===== src/rtl/instr_sequencer.sv =====
// ============================================================================
// instr_sequencer
// ----------------------------------------------------------------------------
// Purpose:
//   Generates the timestep T and the instruction-fetch handshake for the
//   10-bit processor controller. Each instruction is fetched from program
//   memory, then T steps 1,2,3 until the controller raises Clr. An encoding
//   that never raises Clr is aborted at T=3 and flagged as illegal (sticky).
//   Supports free-run (run level) and single-step (step rising edge) modes.
//
// Ports:
//   clk          in   system clock, rising edge
//   rst          in   asynchronous, active-high reset
//   run          in   free-run mode while high
//   step         in   debounced button level; rising edge runs one instruction
//   Clr          in   end-of-instruction from controller (ignored in FETCH)
//   instr_valid  in   program memory word on external bus is valid
//   mem_req      out  request instruction at address pc (high in FETCH)
//   pc           out  address of instruction being fetched/executed
//   T            out  timestep to controller
//   ir_en        out  qualifies controller IRin (FETCH and instr_valid)
//   busy         out  high in FETCH or EXEC
//   illegal      out  sticky: an instruction timed out without Clr
//   retired      out  wrapping count of completed or aborted instructions
// ============================================================================
module instr_sequencer #(
    parameter int unsigned ADDR_W = 5,
    parameter int unsigned CNT_W  = 8
) (
    input  logic              clk,
    input  logic              rst,
    input  logic              run,
    input  logic              step,
    input  logic              Clr,
    input  logic              instr_valid,
    output logic              mem_req,
    output logic [ADDR_W-1:0] pc,
    output logic [1:0]        T,
    output logic              ir_en,
    output logic              busy,
    output logic              illegal,
    output logic [CNT_W-1:0]  retired
);

    typedef enum logic [1:0] {
        S_IDLE  = 2'd0,
        S_FETCH = 2'd1,
        S_EXEC  = 2'd2
    } state_t;

    state_t              r_state;
    logic                r_step_q;
    logic [1:0]          r_t;
    logic [ADDR_W-1:0]   r_pc;
    logic                r_illegal;
    logic [CNT_W-1:0]    r_retired;
    logic                r_mem_req;
    logic                r_busy;

    logic                w_step_edge;
    logic                w_end_instr;
    logic                w_timeout;

    assign w_step_edge = step & ~r_step_q;
    // In EXEC the instruction ends either on Clr or by timing out at T=3.
    assign w_timeout   = (r_t == 2'd3) & ~Clr;
    assign w_end_instr = Clr | (r_t == 2'd3);

    always_ff @(posedge clk or posedge rst) begin
        if (rst) begin
            r_state   <= S_IDLE;
            r_step_q  <= 1'b0;
            r_t       <= 2'd0;
            r_pc      <= '0;
            r_illegal <= 1'b0;
            r_retired <= '0;
            r_mem_req <= 1'b0;
            r_busy    <= 1'b0;
        end else begin
            // Step edges seen while busy are simply dropped, never queued.
            r_step_q <= step;
            case (r_state)
                S_IDLE: begin
                    r_t <= 2'd0;
                    if (run || w_step_edge) begin
                        r_state   <= S_FETCH;
                        r_mem_req <= 1'b1;
                        r_busy    <= 1'b1;
                    end
                end
                S_FETCH: begin
                    if (instr_valid) begin
                        r_state   <= S_EXEC;
                        r_t       <= 2'd1;
                        r_mem_req <= 1'b0;
                    end
                end
                S_EXEC: begin
                    if (w_end_instr) begin
                        r_t       <= 2'd0;
                        r_pc      <= r_pc + ADDR_W'(1);
                        r_retired <= r_retired + CNT_W'(1);
                        if (w_timeout) begin
                            r_illegal <= 1'b1;
                        end
                        if (run) begin
                            r_state   <= S_FETCH;
                            r_mem_req <= 1'b1;
                        end else begin
                            r_state   <= S_IDLE;
                            r_busy    <= 1'b0;
                        end
                    end else begin
                        r_t <= r_t + 2'd1;
                    end
                end
                default: begin
                    r_state   <= S_IDLE;
                    r_t       <= 2'd0;
                    r_mem_req <= 1'b0;
                    r_busy    <= 1'b0;
                end
            endcase
        end
    end

    assign mem_req = r_mem_req;
    assign busy    = r_busy;
    assign pc      = r_pc;
    assign T       = r_t;
    assign illegal = r_illegal;
    assign retired = r_retired;
    // Only output that is not registered: IRin qualification follows the bus.
    assign ir_en   = (r_state == S_FETCH) & instr_valid;

endmodule

===== config.mk =====
export PLATFORM = asap7
export DESIGN_NAME = instr_sequencer
export DESIGN_NICKNAME = d
export VERILOG_FILES = /design/src/rtl/instr_sequencer.sv
export SDC_FILE = /design/constraint.sdc
export NUM_CORES = 1
export LEC_CHECK = 0
export BUFFER_PORTS_ARGS = -buffer_cell BUFx3_ASAP7_75t_R
export CAP_MARGIN = 40
export CORE_MARGIN = 1.2
export CORE_UTILIZATION = 37
export CORNER = BC
export CTS_BUF_LIST = BUFx8_ASAP7_75t_R BUFx16f_ASAP7_75t_R
export DETAILED_ROUTE_END_ITERATION = 7
export PLACE_DENSITY_LB_ADDON = 0.05
export SLEW_MARGIN = 25
export SYNTH_ARGS = -nofsm -noshare
export SYNTH_HDL_FRONTEND = slang
export SYNTH_SLANG_ARGS = --single-unit

===== constraint.sdc =====
# times in ps, capacitances in fF
create_clock -name clk -period 216 [get_ports clk]
set_clock_uncertainty 10 [all_clocks]
set_input_delay 21.6 -clock clk [delete_from_list [all_inputs] [get_ports clk]]
set_output_delay 21.6 -clock clk [all_outputs]
set_load 5 [all_outputs]

======== After elaboration in Yosys (flattened, before gate mapping) ========
Cells that the tools add are included.
W data, S select, Z words.
cells by class
  eq/ne operators ......................... 8
  mux-type cells .......................... 16
  bitwise operators ....................... 7
  $add $sub $neg .......................... 3
  reductions and logical operators ........ 7
operator list
  cell                   number
  $mux W2                5
  $ne A2 B2 Y1 const B   5
  $add A8 B1 Y8 const B  1
  $reduce_and A4 Y1      2
  $mux W1                7
  $pmux W1 S3            2
  $pmux W2 S3            1
  $reduce_and A3 Y1      2
  $add A5 B1 Y5 const B  1
  $eq A2 B2 Y1 const B   2
  $pmux W2 S2            1
  $and A1 B1 Y1          3
  $not A1 Y1             3
  $add A2 B1 Y2 const B  1
  $eq A2 B1 Y1 const B   1
  $logic_not A2 Y1       1
  $reduce_and A2 Y1      1
  $logic_or A1 B1 Y1     1
  $or A1 B1 Y1           1
word-level totals
  register bits after elaboration ......... 21
  input port bits ......................... 6
  word-level logic and storage cells ...... 49

======== Logic depth before layout (Yosys ltp) ========
Gate-level depths: netlist of the first run.
  depth in word-level cells ............... 5
  gate-level depth with buffers ........... 5

======== Worst setup path before layout of the first run ========
Ideal clock, no wire load.
  path kind ............................... reg2reg
  from .................................... register r_state[1]
  to ...................................... register r_retired[4], in the netlist retired[4]
  clock period less this slack ............ 173.5 ps
  stages on the path, launching flop included .. 6
  data arrival time ....................... 148.1 ps
  path slack .............................. 42.5 ps
  setup time .............................. 15.4 ps
  data required time ...................... 190.6 ps
  path buffers ............................ 1
  path through ............................ DFFASRHQNx1 -> INVx2 -> OA211x2 -> BUFx6f -> AND3x1 -> XNOR2x1
between the ends
  longest elaborated chain between the ends .. 2
RTL lines
  element                      RTL line  RTL
  start, declared              51        state_t r_state;
  start signal, assigned       71        r_state <= S_IDLE;
  start signal, assigned       86        r_state <= S_FETCH;
  start signal, assigned       93        r_state <= S_EXEC;
  $eq A2 B2 Y1                 82        case (r_state)
  $reduce_and A2 Y1 (no line)  -
  end signal, assigned         102       r_retired <= r_retired + CNT_W'(1);
  end, declared                56        logic [CNT_W-1:0] r_retired;
Every way passes these cells.
A chain may end at the register's enable or synchronous reset.

======== Worst setup path after layout of the first run ========
  from .................................... register r_t[0], in the netlist T[0]
  to ...................................... register r_pc[4], in the netlist pc[4]
between the ends
  longest elaborated chain between the ends .. 3
RTL lines
  element                      RTL line  RTL
  start, declared              53        logic [1:0] r_t;
  start signal, assigned       114       r_t <= r_t + 2'd1;
  $eq A2 B2 Y1                 67        assign w_end_instr = Clr | (r_t == 2'd3);
  $or A1 B1 Y1                 67
  $reduce_and A2 Y1 (no line)  -
  end signal, assigned         101       r_pc <= r_pc + ADDR_W'(1);
  end, declared                54        logic [ADDR_W-1:0] r_pc;
Every way passes these cells.

==> impl_metrics.env, run 1 <==
export IMPL_critPathLaunchType="flip-flop"
export IMPL_clk_path_buf_depth=2
export IMPL_power_density_nw_per_um2=41600
export IMPL_ys_ff_latch=21
export IMPL_drive_gt1_frac=0.359
export IMPL_holdWs_ps=1.43
export IMPL_dr_pass1_iters=2
export IMPL_crit_family="flip-flops"
export IMPL_critPathMaxFanout=15
export IMPL_crit_path_top_delay_cell="DFFASRHQNx1"
export IMPL_ys_warn_count=1
export IMPL_rsz0062_at_grt="no"
export IMPL_die_area_sq_um=77.8
export IMPL_antenna_left=0
export IMPL_reg2reg_from="T[0]"
export IMPL_drcViolationCount=0
export IMPL_synthArstFlopShare=1.00
export IMPL_gp_congestion=0.480
export IMPL_drt_iter0_markers=7
export IMPL_clk_latency_ps=34
export IMPL_rrSetupSlack_ps=28
export IMPL_gr_total_overflow=0
export IMPL_fmax_mhz=5330
export IMPL_fin_setup_tns_ps=0
export IMPL_die_h_um=8.82
export IMPL_cts_sinks=21
export IMPL_routed_wl_um=250
export IMPL_syn_area_per_cell_sq_um=0.151
export IMPL_reg2reg_depth=4
export IMPL_portBuffers=24
export IMPL_hold_class="in -> reg"
export IMPL_cp_endpoint="pc[4]"
export IMPL_synth_area_sq_um=15.3
export IMPL_vias=991
export IMPL_ys_flop_type="DFFASRHQNx1"
export IMPL_status="finished clean"
export IMPL_grt_max_degree=22
export IMPL_path_depth=4
export IMPL_crit_start="T[0]"
export IMPL_clk_pin_slew_ps=11
export IMPL_path_buf_inv=0
export IMPL_initial_core_util=0.386
export IMPL_worstSetupEndpointType="flip-flop"
export IMPL_relSlewSlack=0.600
export IMPL_htree_levels=1
export IMPL_worstMarginPinSlew_ps=128
export IMPL_cts_tree="done"
export IMPL_crit_arrival_ps=199
export IMPL_final_core_util=0.515
export IMPL_cts_setup_buffers=0
export IMPL_hold_viol_final=0
export IMPL_grt_pass1_wl_um=445
export IMPL_path_cells="NOR2x2 > OA211x2 > AND4x2 > XNOR2x2"
export IMPL_io_pins=25
export IMPL_ys_seq_area_frac=0.521
export IMPL_finalNetCount=160
export IMPL_critPathMaxStageDelay_ps=55
export IMPL_max_cap_viol_count=0
export IMPL_r2r_end="pc[4]"
export IMPL_crit_required_ps=227
export IMPL_cts_hold_buf=3
export IMPL_area_growth_pct=33.6
export IMPL_first_global_vias=1009
export IMPL_p_leak_nw=10.4
export IMPL_setup_viol=0
export IMPL_wl_per_cell_um=1.26
export IMPL_clk_root_buffer_cell="BUFx8"
export IMPL_cts_repair_resize_count=0
export IMPL_ir_drop_v=0.00941
export IMPL_crit_type="reg -> reg"
export IMPL_grt_usage=0.0440
export IMPL_dp_final_hpwl_um=198
export IMPL_total_power_uw=849
export IMPL_cts_buffers=3
export IMPL_fp_coreArea_sq_um=39.6
export IMPL_vias_per_cell=4.98
export IMPL_n_antenna_cell=0
export IMPL_finalCriticalPeriod_ps=188
export IMPL_rows=23
export IMPL_synth_cell_type_count=24
export IMPL_fin_crit_sh=0.869
export IMPL_die_w_um=8.82
export IMPL_synthCells=101
export IMPL_slew_viol_final=0
==> cells by family (layout without fill, tap and decap cells) <==
logic type / Yosys count / after routing / share of synthesized area
xor gates and xnor gates: 10 / 10 / 0.107
buffers and inverters: 26 / 58 / 0.0831
other: 1 / 21 / 0.00287
DFF: 21 / 21 / 0.521
AOI/OAI and AO/OA: 19 / 19 / 0.136
and+or+nand+nor: 24 / 24 / 0.150
==> per-stage QoR <==
stage	std cells	worst slack [ps]	area (sq um)
4_1_cts	199	28.6	20.4
2_1_floorplan	121	42.5	16.1
3_3_place_gp	192	31.8	19.6
6_report	199	28.3	20.4
5_1_grt	199	23.8	20.4
3_5_place_dp	192	29.4	19.6
==> sequential cells by signal, indices dropped and copies added (netlist names) <==
| name | flops |
|---|---|
| retired | 8 |
| pc | 5 |
| T | 2 |
| r_state | 2 |
| busy | 1 |
| illegal | 1 |
| mem_req | 1 |
| r_step_q | 1 |
==> layout by cell type (no fill, tap or decap) <==
cell type,n
XOR2x2,1
OA222x2,1
XNOR2x2,7
INVx1,24
AND4x2,3
AOI21x1,7
DFFASRHQNx1,21
BUFx8,3
TIEHIx1,21
AND2x2,3
NAND2x1,1
OR4x1,1
AND3x1,5
INVx2,2
OR2x2,1
OR3x1,2
AO21x1,6
OR4x2,1
OA21x2,2
XNOR2x1,2
NOR2x2,1
BUFx2,3
AO32x1,2
BUFx3,26
NOR2x1,6
OA211x2,1
==> layer usage <==
layer | global-route usage | vias to the layer above | routed length (um)
M7 | 0 | - | 0
M6 | 0 | 0 | 0
M5 | 0.0188 | 0 | 12
M4 | 0.0190 | 15 | 17
M3 | 0.0855 | 38 | 116
M2 | 0.0921 | 538 | 104
M1 | - | 400 | -
==> cells in the mapped netlist, types with 2 or more instances <==
master / n / share of area
NOR2x1: 6 / 0.034
AND2x2: 3 / 0.017
INVx1: 23 / 0.066
AND3x1: 5 / 0.029
OA21x2: 2 / 0.013
XNOR2x2: 7 / 0.074
INVx2: 2 / 0.0076
AOI21x1: 7 / 0.053
AO32x1: 2 / 0.015
AO21x1: 6 / 0.034
DFFASRHQNx1: 21 / 0.52
OR3x1: 2 / 0.011
XNOR2x1: 2 / 0.023
AND4x2: 3 / 0.023
==> area by class of cell <==
cell class              count  area (sq um)
fillers                   214          19.2
flip-flops and latches     21          7.96
multi-input cells          53          5.99
repair buffers             29          2.49
well taps                  46          1.34
inverters                  25          1.12
tie cells                  21         0.919
clock buffers               3         0.525
clock inverters             1        0.0437
==> power breakdown <==
| part | total [mW] | switching [mW] | internal, mW | leakage, nW |
|---|---|---|---|---|
| Clock | 0.110 | 0.0460 | 0.0642 | 0.473 |
| Sequential | 0.288 | 0.0544 | 0.234 | 2.52 |
| Combinational | 0.451 | 0.246 | 0.204 | 7.37 |
| Total | 0.849 | 0.347 | 0.503 | 10.4 |
==> tightest hold or removal path: stages <==
cell	delay (ps)
BUFx3	11
INVx1	6
AO32x1	17
==> how the worst min path moves through the flow <==
stage | startpoint | end | slack [ps] | depth (start not counted)
floorplan | step | r_step_q | 2 | 0
global placement | step | r_step_q | 13 | 1
detailed placement | step | r_step_q | 13 | 1
CTS | instr_valid | T[1] | 0.6 | 3
global route | instr_valid | T[1] | 0.9 | 3
finish | instr_valid | T[1] | 1 | 3
(Power assumes the default switching activity.)
==> run 2, diff against run 1 <==
--- a/config.mk
+++ b/config.mk
@@ -5,10 +5,11 @@
 export SDC_FILE = /design/constraint.sdc
 export NUM_CORES = 1
 export LEC_CHECK = 0
+export ABC_AREA = 1
 export BUFFER_PORTS_ARGS = -buffer_cell BUFx3_ASAP7_75t_R
 export CAP_MARGIN = 40
 export CORE_MARGIN = 1.2
-export CORE_UTILIZATION = 37
+export CORE_UTILIZATION = 54
 export CORNER = BC
 export CTS_BUF_LIST = BUFx8_ASAP7_75t_R BUFx16f_ASAP7_75t_R
 export DETAILED_ROUTE_END_ITERATION = 7
==> impl_metrics.env, run 2 <==
export IMPL_syn_area_per_cell_sq_um=0.145
export IMPL_rsz0062_at_grt="no"
export IMPL_fin_setup_tns_ps=0
export IMPL_ir_drop_v=0.0201
export IMPL_path_cells="NAND2x2 > INVx4 > NAND2x2 > NOR3x1 > AND2x2 > NOR2x2"
export IMPL_wl_per_cell_um=1.34
export IMPL_synth_xor_area_frac=0.0792
export IMPL_synth_simple_area_share=0.252
export IMPL_fin_crit_sh=0.882
export IMPL_critPathLaunchType="flip-flop"
export IMPL_rows=19
export IMPL_grt_max_degree=22
export IMPL_reg2reg_depth=6
export IMPL_hold_viol_final=0
export IMPL_post_place_cells=196
export IMPL_crit_arrival_ps=202
export IMPL_die_area_sq_um=63.0
export IMPL_fp_coreArea_sq_um=28.0
export IMPL_routed_wl_um=274
export IMPL_crit_family="simple AND/OR/NAND/NOR gates"
export IMPL_finalCriticalPeriod_ps=191
export IMPL_crit_required_ps=227
export IMPL_slew_viol_final=0
export IMPL_vias=1092
export IMPL_ys_seq_area_frac=0.480
export IMPL_drcViolationCount=0
export IMPL_critPathMaxStageDelay_ps=56
export IMPL_gp_congestion=0.485
export IMPL_clk_pin_slew_ps=11
export IMPL_clk_latency_ps=34
export IMPL_grt_usage=0.0607
export IMPL_max_cap_viol_count=0
export IMPL_power_density_nw_per_um2=40900
export IMPL_synth_top_area_share=0.480
export IMPL_path_depth=6
export IMPL_cts_tree="done"
export IMPL_synthCells=114
export IMPL_n_antenna_cell=0
export IMPL_grt_pass1_wl_um=478
export IMPL_largest_reg_flops=8
export IMPL_ys_warn_count=1
export IMPL_first_global_vias=1085
export IMPL_cpMostUsedCell="NAND2x2"
export IMPL_synth_compound_area_frac=0.113
export IMPL_die_w_um=7.94
export IMPL_die_h_um=7.94
export IMPL_final_cell_count_no_fill=204
export IMPL_synthArstFlopShare=1.00
export IMPL_worstMarginPinSlew_ps=126
export IMPL_clk_path_buf_depth=2
export IMPL_crit_start="r_state[0]"
export IMPL_vias_per_cell=5.35
export IMPL_dp_final_hpwl_um=227
export IMPL_crit_path_top_delay_cell="DFFASRHQNx1"
export IMPL_holdPathEnd="r_step_q"
export IMPL_yosys_area_share_adder=0
export IMPL_mostFrequentLayoutCells="24 x INVx1, 24 x BUFx3, 21 x DFFASRHQNx1, 21 x TIEHIx1, 13 x NAND2x1"
export IMPL_setup_viol=0
export IMPL_cts_sinks=21
export IMPL_cts_buffers=3
export IMPL_htree_levels=1
export IMPL_crit_type="reg -> reg"
export IMPL_synth_area_top_cells="DFFASRHQNx1 48%, NAND2x1 6.9%, INVx1 6.1%"
export IMPL_drt_iter0_markers=16
export IMPL_yosysMostFrequentCell="INVx1"
export IMPL_p_leak_nw=10.9
export IMPL_r2r_end="retired[6]"
export IMPL_antenna_left=0
export IMPL_worstSetupEndpointType="flip-flop"
export IMPL_synth_common_cells="23 x INVx1, 21 x DFFASRHQNx1, 13 x NAND2x1"
export IMPL_io_pins=25
export IMPL_hold_class="in -> reg"
export IMPL_holdCritStartpoint="step"
export IMPL_drive_gt1_frac=0.319
export IMPL_holdPathStages=3
export IMPL_cts_repair_resize_count=0
export IMPL_area_growth_pct=29.8
export IMPL_portBuffers=24
export IMPL_gr_total_overflow=0
export IMPL_critPathMaxFanout=9
export IMPL_initial_core_util=0.592
export IMPL_synth_area_sq_um=16.6
export IMPL_synth_comb_area_leader="simple AND/OR/NAND/NOR gates"
export IMPL_dr_pass1_iters=2
export IMPL_ys_ff_latch=21
export IMPL_path_buf_inv=1
export IMPL_relSlewSlack=0.605
export IMPL_status="finished clean"
export IMPL_synth_cell_type_count=23
export IMPL_rrSetupSlack_ps=25
export IMPL_finalNetCount=173
export IMPL_reg2reg_from="r_state[0]"
export IMPL_clk_root_buffer_cell="BUFx8"
export IMPL_fmax_mhz=5250
export IMPL_yosysTopAreaCell="DFFASRHQNx1"
export IMPL_ys_flop_type="DFFASRHQNx1"
==> run 2: changes by cell type after synthesis, moves of 3 or more <==
cell	before	now
AND2x2	3	6
AND3x1	5	1
AND4x2	3	0
NAND2x1	1	13
NAND2x2	0	3
NOR2x1	6	10
OAI21x1	0	7
XNOR2x2	7	0
XOR2x2	1	6
==> run 2: report_power, final <==
| part | internal, mW | switching (mW) |
|---|---|---|
| clock network | 0.0641 | 0.0452 |
| registers | 0.229 | 0.0686 |
| logic | 0.197 | 0.276 |
| total | 0.490 | 0.390 |
==> run 2: layer usage <==
| layer | vias up | wire length, um | GRT usage |
|---|---|---|---|
| M5 | 0 | 15 | 0.0252 |
| M3 | 61 | 146 | 0.133 |
| M7 | - | 0 | 0 |
| M2 | 595 | 84 | 0.115 |
| M1 | 419 | - | - |
| M4 | 17 | 27 | 0.0212 |
| M6 | 0 | 0 | 0 |
==> run 2: kinds of logic (layout without fill, tap and decap cells) <==
family	count (synthesis)	count (layout)
buffers and inverters	26	58
other	1	21
xor gates and xnor gates	8	8
DFF	21	21
and+or+nand+nor	41	41
AOI/OAI and AO/OA	17	17
==> run 2: repair_timing <==
item                                   in CTS  in global routing
hold buffers                                4                  0
setup endpoints to repair                   0                  0
setup buffers                               0                  0
endpoints found under the hold margin       3                  0
==> run 2: worst max-delay path by stage <==
stage | end | slack (ps)
4_1_cts | retired[6] | 25
3_3_place_gp | retired[6] | 31
3_5_place_dp | retired[6] | 26
6_report | retired[6] | 25
2_1_floorplan | retired[6] | 36
5_1_grt | retired[6] | 18
==> run 2: worst min-delay path: cells and delay by family <==
kind / cells / cell delay [ps]
buf+inv: 3 / 35
==> run 2: layout make-up <==
cell class                      instances  area, sq um
Clock inverter                          1       0.0437
Fill cell                             149         6.46
Inverter                               26         1.22
Timing Repair Buffer                   28         2.39
Tie cell                               21        0.919
Tap cell                               38         1.11
Clock buffer                            3        0.525
Sequential cell                        21         7.96
Multi-Input combinational cell         66         7.35
==> run 2: stage by stage <==
step / power, mW / cell area (sq um) / hold slack [ps] / setup slack [ps] / utilization
CTS: 0.887 / 21.5 / 0.947 / 25.3 / 0.769
detailed placement: 0.775 / 20.7 / 13.3 / 26.5 / 0.738
global placement: 0.768 / 20.7 / 13.1 / 30.7 / 0.738
global route: 0.913 / 21.5 / 1.15 / 18.5 / 0.769
floorplan: 0.656 / 17.5 / 1.63 / 35.8 / -
finish: 0.880 / 21.5 / 1.25 / 25.4 / 0.769
==> run 3, diff against run 2 <==
--- a/config.mk
+++ b/config.mk
@@ -8,8 +8,10 @@
 export ABC_AREA = 1
 export BUFFER_PORTS_ARGS = -buffer_cell BUFx3_ASAP7_75t_R
 export CAP_MARGIN = 40
+export CELL_PAD_IN_SITES_DETAIL_PLACEMENT = 2
+export CELL_PAD_IN_SITES_GLOBAL_PLACEMENT = 2
 export CORE_MARGIN = 1.2
-export CORE_UTILIZATION = 54
+export CORE_UTILIZATION = 36
 export CORNER = BC
 export CTS_BUF_LIST = BUFx8_ASAP7_75t_R BUFx16f_ASAP7_75t_R
 export DETAILED_ROUTE_END_ITERATION = 7
==> impl_metrics.env, run 3 (synthesis gave the netlist of run 2 again) <==
export IMPL_relSlewSlack=0.606
export IMPL_power_switching_uw=395
export IMPL_fin_crit_sh=0.880
export IMPL_first_global_vias=1103
export IMPL_total_power_uw=886
export IMPL_vias=1054
export IMPL_clk_pin_slew_ps=12
export IMPL_p_int_uw=490
export IMPL_wl_per_cell_um=1.43
export IMPL_fin_setup_tns_ps=0
export IMPL_final_common_cell="BUFx3"
export IMPL_fp_coreArea_sq_um=43.4
export IMPL_hold_viol_final=0
export IMPL_power_density_nw_per_um2=40600
export IMPL_dp_final_hpwl_um=248
export IMPL_final_core_util=0.503
export IMPL_cts_setup_buffers=0
export IMPL_worstSetupEndpointType="flip-flop"
export IMPL_cts_sinks=21
export IMPL_setup_viol=0
export IMPL_status="finished clean"
export IMPL_area_growth_pct=31.7
export IMPL_io_pins=25
export IMPL_fmax_mhz=5260
export IMPL_n_antenna_cell=0
export IMPL_die_w_um=9.19
export IMPL_routed_wl_um=305
export IMPL_rsz0062_at_grt="no"
export IMPL_finalCriticalPeriod_ps=190
export IMPL_drcViolationCount=0
export IMPL_critPathLaunchType="flip-flop"
export IMPL_grt_usage=0.0486
export IMPL_initial_core_util=0.382
export IMPL_crit_required_ps=228
export IMPL_rrSetupSlack_ps=26
export IMPL_critPathMaxFanout=9
export IMPL_dr_pass1_iters=3
export IMPL_largest_reg_flops=8
export IMPL_crit_type="reg -> reg"
export IMPL_gp_congestion=0.483
export IMPL_reg2reg_depth=6
export IMPL_cts_tree="done"
export IMPL_clk_latency_ps=35
export IMPL_worstMarginPinSlew_ps=126
export IMPL_cts_buffers=3
export IMPL_holdPathStages=3
export IMPL_die_h_um=9.19
export IMPL_portBuffers=24
export IMPL_place_ws_ps=25.6
export IMPL_pwr_share_seq=0.336
export IMPL_max_cap_viol_count=0
export IMPL_mostFrequentLayoutCells="24 x BUFx3, 23 x INVx1, 21 x DFFASRHQNx1, 21 x TIEHIx1, 13 x NAND2x1"
export IMPL_antenna_left=0
export IMPL_drive_gt1_frac=0.325
export IMPL_crit_arrival_ps=202
export IMPL_pwr_share_comb=0.535
export IMPL_clk_path_buf_depth=2
export IMPL_finalNetCount=173
export IMPL_p_leak_nw=10.9
export IMPL_holdWs_ps=1.37
export IMPL_clockPowerShare=0.129
export IMPL_finalWorstSetupSlack_ps=25.9
export IMPL_die_area_sq_um=84.4
export IMPL_rows=24
export IMPL_ir_drop_v=0.00517
export IMPL_clk_root_buffer_cell="BUFx8"
export IMPL_slew_viol_final=0
export IMPL_grt_max_degree=22
export IMPL_gr_total_overflow=0
export IMPL_grt_pass1_wl_um=521
export IMPL_p_sw_frac=0.446
export IMPL_vias_per_cell=4.93
export IMPL_drt_iter0_markers=16
export IMPL_hold_class="in -> reg"
export IMPL_htree_levels=1
[run 3: final cells by class]
| type | instances | area [sq um] |
|---|---|---|
| Clock buffer | 3 | 0.525 |
| Clock inverter | 1 | 0.0583 |
| Fill cell | 301 | 21.6 |
| Inverter | 26 | 1.22 |
| Multi-Input combinational cell | 66 | 7.35 |
| Sequential cell | 21 | 7.96 |
| Tap cell | 48 | 1.40 |
| Tie cell | 21 | 0.919 |
| Timing Repair Buffer | 28 | 2.39 |
[run 3: per-layer routing]
metal	routed length, um	global-route usage	up-vias
M7	0	0	-
M6	0	0	0
M5	14	0.0257	0
M4	20	0.0200	16
M3	153	0.0963	40
M2	116	0.0955	580
M1	-	-	418
[run 3: power by group through the flow]
stage | clock, mW | combinational [mW] | sequential, mW
3_3_place_gp | 0 | 0.472 | 0.300
4_1_cts | 0.115 | 0.480 | 0.299
3_5_place_dp | 0 | 0.478 | 0.302
2_1_floorplan | 0 | 0.362 | 0.294
6_report | 0.114 | 0.474 | 0.297
5_1_grt | 0.122 | 0.497 | 0.303
[run 3: stage by stage]
stage	std cells	instance area (sq um)
finish	214	21.8
global route	214	21.8
CTS	214	21.8
detailed placement	206	21.0
global placement	206	21.0
floorplan	134	17.5
[run 3: final timing paths]
| kind | to | startpoint |
|---|---|---|
| worst max register to register | retired[6] | r_state[0] |
| worst min-delay path | r_step_q | step |
| max in group asynchronous | busy | rst |
| worst max-delay path | retired[6] | r_state[0] |
| worst min register to register | busy | busy |
| min in group asynchronous | pc[0] | rst |
[run 3: what timing repair did]
item,4_1_cts,5_1_grt
endpoints found under the hold margin,3,0
setup endpoints to repair,0,0
hold buffers,4,0
resized for setup,0,0
[run 3: critical path, cell delays in order (launching register included)]
cell and delay, ps:
DFFASRHQNx1 56, NAND2x2 25, INVx4 9, NAND2x2 23, NOR3x1 22, AND2x2 23, NOR2x2 7
